$ cat src/rtl/conv_util_monitor.sv
// ---------------------------------------------------------------------------
// conv_util_monitor
//   Per-layer utilisation monitor for the conv dataflow engine. A layer window
//   opens on layer_start and closes on layer_done. While open, the block counts
//   total cycles, busy cycles, the lane-valid sum and weight/input stall cycles.
//   Each closed layer becomes one record in a small first-word-fall-through
//   FIFO that a consumer drains over a valid/ready port.
//
// Ports
//   clk, rst           clock and synchronous active-high reset
//   dataflow_en        conv dataflow enabled this cycle
//   conv_vld           per-lane conv output valid (NUM_LANES bits)
//   weight_req         weight loader request pending
//   input_loader_req   input activation loader request pending
//   layer_start        1-cycle pulse, layer begins
//   layer_done         1-cycle pulse, layer ends
//   is_last_layer      qualifies layer_done: last layer of the network
//   rec_valid/ready    record port handshake
//   rec_*              head record fields (zero while rec_valid=0)
//   active             monitor is inside a layer window (FSM in RUN)
//   drop_cnt           saturating count of records lost to a full FIFO
//   proto_err          sticky start/done protocol violation
//
// Handshake: a record transfers on any cycle where rec_valid & rec_ready are
// both high. rec_valid never drops and rec_* never change while a record is
// presented and not accepted.
// ---------------------------------------------------------------------------
module conv_util_monitor #(
    parameter int NUM_LANES = 9,
    parameter int CNT_W     = 32,
    parameter int SUM_W     = CNT_W + $clog2(NUM_LANES + 1),
    parameter int IDX_W     = 8,
    parameter int FIFO_AW   = 2,
    parameter int DROP_W    = 16
) (
    input  logic                 clk,
    input  logic                 rst,
    input  logic                 dataflow_en,
    input  logic [NUM_LANES-1:0] conv_vld,
    input  logic                 weight_req,
    input  logic                 input_loader_req,
    input  logic                 layer_start,
    input  logic                 layer_done,
    input  logic                 is_last_layer,
    output logic                 rec_valid,
    input  logic                 rec_ready,
    output logic [CNT_W-1:0]     rec_cycles,
    output logic [CNT_W-1:0]     rec_busy,
    output logic [SUM_W-1:0]     rec_lane_sum,
    output logic [CNT_W-1:0]     rec_wstall,
    output logic [CNT_W-1:0]     rec_istall,
    output logic [IDX_W-1:0]     rec_layer_idx,
    output logic                 rec_last,
    output logic                 active,
    output logic [DROP_W-1:0]    drop_cnt,
    output logic                 proto_err
);

    localparam int PC_W  = $clog2(NUM_LANES + 1);
    localparam int DEPTH = 1 << FIFO_AW;

    typedef enum logic [0:0] {
        S_IDLE = 1'b0,
        S_RUN  = 1'b1
    } state_t;

    typedef struct packed {
        logic [CNT_W-1:0] cycles;
        logic [CNT_W-1:0] busy;
        logic [SUM_W-1:0] lane_sum;
        logic [CNT_W-1:0] wstall;
        logic [CNT_W-1:0] istall;
        logic [IDX_W-1:0] idx;
        logic             last;
    } rec_t;

    state_t           state_q;
    logic             active_q;
    logic             proto_err_q;
    logic [CNT_W-1:0] cycles_q, busy_q, wstall_q, istall_q;
    logic [SUM_W-1:0] lane_sum_q;
    logic [IDX_W-1:0] idx_q;

    // ------------------------------------------------------------------
    // Per-cycle increments and saturating next counts
    // ------------------------------------------------------------------
    logic [PC_W-1:0]  pop_cnt;
    logic             busy_now;
    logic             wstall_now;
    logic             istall_now;
    logic [PC_W-1:0]  lane_add;
    logic [SUM_W:0]   lane_ext;
    logic [CNT_W-1:0] cycles_d, busy_d, wstall_d, istall_d;
    logic [SUM_W-1:0] lane_sum_d;

    always_comb begin
        pop_cnt = '0;
        for (int i = 0; i < NUM_LANES; i++) begin
            pop_cnt = pop_cnt + PC_W'(conv_vld[i]);
        end
    end

    assign busy_now   = dataflow_en & (|conv_vld);
    // A cycle stalled on both loaders is charged to the weight loader only.
    assign wstall_now = weight_req & ~busy_now;
    assign istall_now = input_loader_req & ~busy_now & ~weight_req;
    assign lane_add   = dataflow_en ? pop_cnt : '0;

    always_comb begin
        cycles_d = (&cycles_q) ? cycles_q : cycles_q + CNT_W'(1);
        busy_d   = (busy_now && !(&busy_q)) ? busy_q + CNT_W'(1) : busy_q;
        wstall_d = (wstall_now && !(&wstall_q)) ? wstall_q + CNT_W'(1) : wstall_q;
        istall_d = (istall_now && !(&istall_q)) ? istall_q + CNT_W'(1) : istall_q;
        // One extra bit catches the carry so the sum clamps instead of wrapping.
        lane_ext   = {1'b0, lane_sum_q} + (SUM_W + 1)'(lane_add);
        lane_sum_d = lane_ext[SUM_W] ? {SUM_W{1'b1}} : lane_ext[SUM_W-1:0];
    end

    // The closing record already includes the layer_done cycle's activity.
    logic close_evt;
    rec_t rec_new;

    assign close_evt = (state_q == S_RUN) & layer_done;

    always_comb begin
        rec_new.cycles   = cycles_d;
        rec_new.busy     = busy_d;
        rec_new.lane_sum = lane_sum_d;
        rec_new.wstall   = wstall_d;
        rec_new.istall   = istall_d;
        rec_new.idx      = idx_q;
        rec_new.last     = is_last_layer;
    end

    // ------------------------------------------------------------------
    // Layer FSM and counters
    // ------------------------------------------------------------------
    always_ff @(posedge clk) begin
        if (rst) begin
            state_q     <= S_IDLE;
            active_q    <= 1'b0;
            proto_err_q <= 1'b0;
            cycles_q    <= '0;
            busy_q      <= '0;
            lane_sum_q  <= '0;
            wstall_q    <= '0;
            istall_q    <= '0;
            idx_q       <= '0;
        end else begin
            case (state_q)
                S_IDLE: begin
                    if (layer_done) begin
                        proto_err_q <= 1'b1;
                    end
                    if (layer_start) begin
                        state_q    <= S_RUN;
                        active_q   <= 1'b1;
                        cycles_q   <= '0;
                        busy_q     <= '0;
                        lane_sum_q <= '0;
                        wstall_q   <= '0;
                        istall_q   <= '0;
                    end
                end
                S_RUN: begin
                    if (layer_done || layer_start) begin
                        // Any boundary clears the counters; a start without
                        // a matching done is a protocol error.
                        cycles_q   <= '0;
                        busy_q     <= '0;
                        lane_sum_q <= '0;
                        wstall_q   <= '0;
                        istall_q   <= '0;
                        if (!layer_done) begin
                            proto_err_q <= 1'b1;
                        end
                        if (layer_done) begin
                            idx_q <= is_last_layer ? '0 : idx_q + IDX_W'(1);
                        end
                        if (layer_done && !layer_start) begin
                            state_q  <= S_IDLE;
                            active_q <= 1'b0;
                        end
                    end else begin
                        cycles_q   <= cycles_d;
                        busy_q     <= busy_d;
                        lane_sum_q <= lane_sum_d;
                        wstall_q   <= wstall_d;
                        istall_q   <= istall_d;
                    end
                end
                default: begin
                    state_q  <= S_IDLE;
                    active_q <= 1'b0;
                end
            endcase
        end
    end

    // ------------------------------------------------------------------
    // Record FIFO (first-word-fall-through)
    // ------------------------------------------------------------------
    rec_t               mem_q [DEPTH];
    logic [FIFO_AW-1:0] wr_ptr_q, rd_ptr_q;
    logic [FIFO_AW:0]   count_q;
    logic [DROP_W-1:0]  drop_q;
    logic               fifo_full, do_pop, do_push, do_drop;

    assign fifo_full = (count_q == (FIFO_AW + 1)'(DEPTH));
    assign rec_valid = (count_q != '0);
    assign do_pop    = rec_valid & rec_ready;
    // When full, a simultaneous pop frees the head slot, which is exactly
    // the slot the write pointer addresses.
    assign do_push   = close_evt & (~fifo_full | do_pop);
    assign do_drop   = close_evt & fifo_full & ~do_pop;

    always_ff @(posedge clk) begin
        if (rst) begin
            wr_ptr_q <= '0;
            rd_ptr_q <= '0;
            count_q  <= '0;
            drop_q   <= '0;
        end else begin
            if (do_push) begin
                wr_ptr_q <= wr_ptr_q + FIFO_AW'(1);
            end
            if (do_pop) begin
                rd_ptr_q <= rd_ptr_q + FIFO_AW'(1);
            end
            if (do_push && !do_pop) begin
                count_q <= count_q + (FIFO_AW + 1)'(1);
            end else if (do_pop && !do_push) begin
                count_q <= count_q - (FIFO_AW + 1)'(1);
            end
            if (do_drop && !(&drop_q)) begin
                drop_q <= drop_q + DROP_W'(1);
            end
        end
    end

    always_ff @(posedge clk) begin
        if (do_push) begin
            mem_q[wr_ptr_q] <= rec_new;
        end
    end

    rec_t head;
    assign head = mem_q[rd_ptr_q];

    // Storage is not reset, so fields are masked while the FIFO is empty.
    assign rec_cycles    = rec_valid ? head.cycles   : '0;
    assign rec_busy      = rec_valid ? head.busy     : '0;
    assign rec_lane_sum  = rec_valid ? head.lane_sum : '0;
    assign rec_wstall    = rec_valid ? head.wstall   : '0;
    assign rec_istall    = rec_valid ? head.istall   : '0;
    assign rec_layer_idx = rec_valid ? head.idx      : '0;
    assign rec_last      = rec_valid ? head.last     : 1'b0;

    assign active    = active_q;
    assign drop_cnt  = drop_q;
    assign proto_err = proto_err_q;

endmodule

$ cat config.mk
export PLATFORM = ihp-sg13g2
export DESIGN_NAME = conv_util_monitor
export DESIGN_NICKNAME = d
export VERILOG_FILES = /design/src/rtl/conv_util_monitor.sv
export SDC_FILE = /design/constraint.sdc
export NUM_CORES = 1
export LEC_CHECK = 0
export BUFFER_PORTS_ARGS = -buffer_cell sg13g2_buf_2
export CAP_MARGIN = 30
export CELL_PAD_IN_SITES_DETAIL_PLACEMENT = 1
export CELL_PAD_IN_SITES_GLOBAL_PLACEMENT = 1
export CORE_ASPECT_RATIO = 0.6
export CORE_MARGIN = 18
export CORE_UTILIZATION = 50
export DETAILED_ROUTE_END_ITERATION = 8
export PLACE_DENSITY = 0.89
export SYNTH_ARGS = -nofsm -noshare
export SYNTH_HDL_FRONTEND = slang
export SYNTH_SLANG_ARGS = --single-unit
$ cat constraint.sdc
create_clock -name clk -period 4.75 [get_ports clk]
set_clock_uncertainty 0.2 [all_clocks]
set_input_delay 0.95 -clock clk [delete_from_list [all_inputs] [get_ports clk]]
set_output_delay 0.95 -clock clk [all_outputs]
set_load 0.02 [all_outputs]
==> results by group <==
Synthesis
  – Share of synthesized cell area in and, or, nand and nor gates: roughly 16%
  – Xor/xnor share of the synthesized area: about 2.8%
  – Yosys cell types: between 40 and 50
  – Synthesized flop and latch total: 892
  – Complex-gate fraction of the synthesized area: between 10 and 15%
  – Synth Area per Inst: about 18 sq um
  – Number of synthesis warnings: 1
  – Post-synthesis sequential area ratio: a little over half
  – Largest family of logic cells by synthesized area: simple AND/OR/NAND/NOR gates
  – Synthesized area: approximately 0.081 sq mm
  – Post-synth top flop: dfrbpq_1
  – Mux cell area share after synthesis: about 9.2%
  – Gate count after technology mapping: about 4500

Worst hold path
  – HP Class: reg -> reg

STA
  – Unrepaired setup endpoints after global routing: no
  – Period Utilization, post-route: roughly 86%
  – Measured slew at the worst slew-check pin: 0.6530 ns
  – Final hold slack: between 0.08 and 0.09 ns
  – Pins over their fanout limit: 1
  – Fin. Hold Viols: 0
  – Crit path time final: approximately 4 ns
  – Max Slew Vio Count: 0
  – Final Worst Setup Slack: 0.6561 ns
  – Achievable frequency: 244.3 MHz
  – Max_slew headroom: 73.96%
  – Final setup vio count: 0
  – TNS Setup: 0 ns

Worst setup path
  – Crit-path cells: buf_2 > nor2_1 > or3_1 > nand4_1 > a221oi_1 > nor4_1 > or3_1 > buf_1 > nand3_1 > nand2b_2 > buf_1 > nor4_2 > and2_1 > buf_1 > buf_1 > o21ai_1 > a21oi_1
  – Max incr delay on CP: ~0.4 ns
  – Crit. End Element: flop
  – WP data required: approximately 4.8 ns
  – CP Class: in -> reg
  – CP Launch Type: primary input
  – R2R setup slack: around 1.4 ns
  – CP top delay family: simple AND/OR/NAND/NOR gates
  – Worst Path Arrival: approximately 4.1 ns
  – Worst path slowest cell: nand4_1
  – Worst-path fanout max: 8
  – Crit path buffers/inverters: 5
  – Crit path top cell by count: buf_1

Layout
  – Design Area, Final: roughly 0.094 sq mm
  – Fin cells: 5619
  – Fillers: a little over 10000
  – Diodes inserted: 0
  – Fin nets: between 5000 and 6000
  – Post-layout util: 58.31%
  – Share of cells above drive strength 1: under 10%
  – Area Overhead vs Synth: 15.74%

Placement
  – Inst Count DP: about 5500
  – Final HPWL DP: approximately 130 mm
  – Pre-CTS setup slack: around 0.40 ns
  – Port Buffers: between 200 and 250
  – GPL Wtd Cong: 0.4952
  – DP Area: ~0.09 sq mm

Drt
  – Wire length per cell: 31.43 um
  – Residual DRC count: 0
  – DRT Pass-1 Iters: 5
  – Vias: between 30000 and 40000
  – Antenna-violating nets left: 0
  – Vias per Instance: a little over 6
  – Initial DRC Count: 1694
  – DRT Wirelength: ~180 mm

Global route
  – Largest net degree at the start of global routing: 17
  – Total track usage: between 10% and 20%
  – Antenna violations before repair: 0
  – First-pass GRT wire length: approximately 270 mm
  – Grt ovf: 0
  – Vias in the first global route: between 30000 and 40000

Clock network
  – CTS tree: done
  – Setup Buffers After CTS: 0
  – H-tree depth: 4
  – CTS buffer count: between 100 and 150
  – Number of gates resized after cts: 0
  – Clock Latency Late Sink: 0.37 ns
  – Clock root buffer: buf_16
  – Max Root-Sink Buffers: 3
  – Clock-pin slew on the worst setup and hold paths: roughly 0.03 ns
  – # hold bufs at CTS: 0
  – Num Clock Sinks: ~890

Die
  – Initial Util: between 50 and 60%
  – I/O pin cnt: 210
  – Core Rows: 82
  – TAP cells: 0
  – Die width: between 500 and 600 um
  – Die Ht: roughly 350 um
  – Total Die Area: slightly below 0.2 sq mm
  – Core area: around 0.16 sq mm

Pwr
  – Leak: 4133 nW
  – VDD IR-drop max: about 0.008 V
  – Tot Pwr: 17.16 mW
  – Power Density: 182.7 mW/mm^2

Status
  – Violated checks: max-fanout violations
  – Status: complete, but fails checks

Flow run
  – Max-cap viol count: 0
## state kept, by name, indices dropped and copies added, names as in the netlist, named ones only
signal / count
cycles_q: 32
state_q: 1
proto_err: 1
wr_ptr_q: 2
busy_q: 32
rd_ptr_q: 2
istall_q: 32
wstall_q: 32
drop_cnt: 16
count_q: 3
lane_sum_q: 36
mem_q: 692
active: 1
idx_q: 8
## tightest hold or removal path, stage by stage, from the launching register on
cell and delay (ns):
dfrbpq_1 0.17, nand2_1 0.04, o21ai_1 0.04
## routing by layer
metal / vias up / GRT usage [%] / wire length [um]
Metal4: 6 / 0.2122 / 3861
Metal3: 582 / 19.02 / 79250
Metal1: 17440 / - / -
Metal2: 16320 / 27.83 / 93440
Metal5: - / 0 / 38
## cells in the mapped netlist (13+ instances only)
cell type	count	area share (%)
a21o_1	36	0.56
a21oi_1	178	2.0
a22oi_1	65	0.87
and2_1	228	2.5
and3_1	28	0.44
and4_1	13	0.23
buf_1	437	3.9
buf_2	56	0.63
buf_4	29	0.52
buf_8	22	0.64
dfrbpq_1	892	54
inv_1	66	0.44
mux2_1	47	1.1
mux4_1	173	8.1
nand2_1	759	6.8
nand2b_1	25	0.28
nand3_1	61	0.68
nand4_1	28	0.38
nor2_1	265	2.4
nor2_2	17	0.23
nor2b_1	32	0.36
nor3_1	47	0.53
nor4_1	20	0.27
o21ai_1	743	8.3
xnor2_1	78	1.4
xor2_1	77	1.4
## worst paths after layout
path                 startpoint        endpoint  depth (start not counted)
setup reg to reg    cycles_q[2]     cycles_q[8]                         10
hold / removal    mem_q[3][142]   mem_q[3][142]                          2
hold reg to reg   mem_q[3][142]   mem_q[3][142]                          2
setup / recovery    conv_vld[5]  lane_sum_q[13]                         17
## cells by family after synthesis
| group | after synthesis |
|---|---|
| compound gates | 1041 |
| xor+xnor | 155 |
| buf+inv | 613 |
| flops | 892 |
| mux | 221 |
| other cells | 1 |
| simple gates | 1574 |
## layout make-up
class | count | area, sq um | share of cell area, %
Sequential cell | 892 | 43700 | 46.51
Inverter | 67 | 366.5 | 0.3901
Timing Repair Buffer | 647 | 5131 | 5.461
Tie cell | 892 | 6474 | 6.890
Clock buffer | 129 | 5851 | 6.228
Multi-Input combinational cell | 2991 | 32430 | 34.51
Clock inverter | 1 | 10.89 | 0.01159
## power breakdown
group	switching, mW	internal [mW]
combinational	0.357	0.208
clock	2.25	3.94
sequential	0.0523	10.4
total	2.66	14.5
## layout by cell type, fill, tap and decap left out, types with 28 or more instances in the layout
master,Yosys,layout
tiehi,1,892
a21oi_1,178,178
nor3_1,47,47
nand2_1,759,759
nand4_1,28,28
dfrbpq_1,892,892
nor2_1,265,265
nor2b_1,32,32
and3_1,28,28
a22oi_1,65,65
xor2_1,77,77
buf_1,437,419
inv_1,66,66
a21o_1,36,36
nand3_1,61,61
and2_1,228,228
buf_2,56,224
xnor2_1,78,78
buf_16,1,129
o21ai_1,743,743
mux4_1,173,173
mux2_1,47,47
Note: power is estimated with default switching activity, not from simulation.
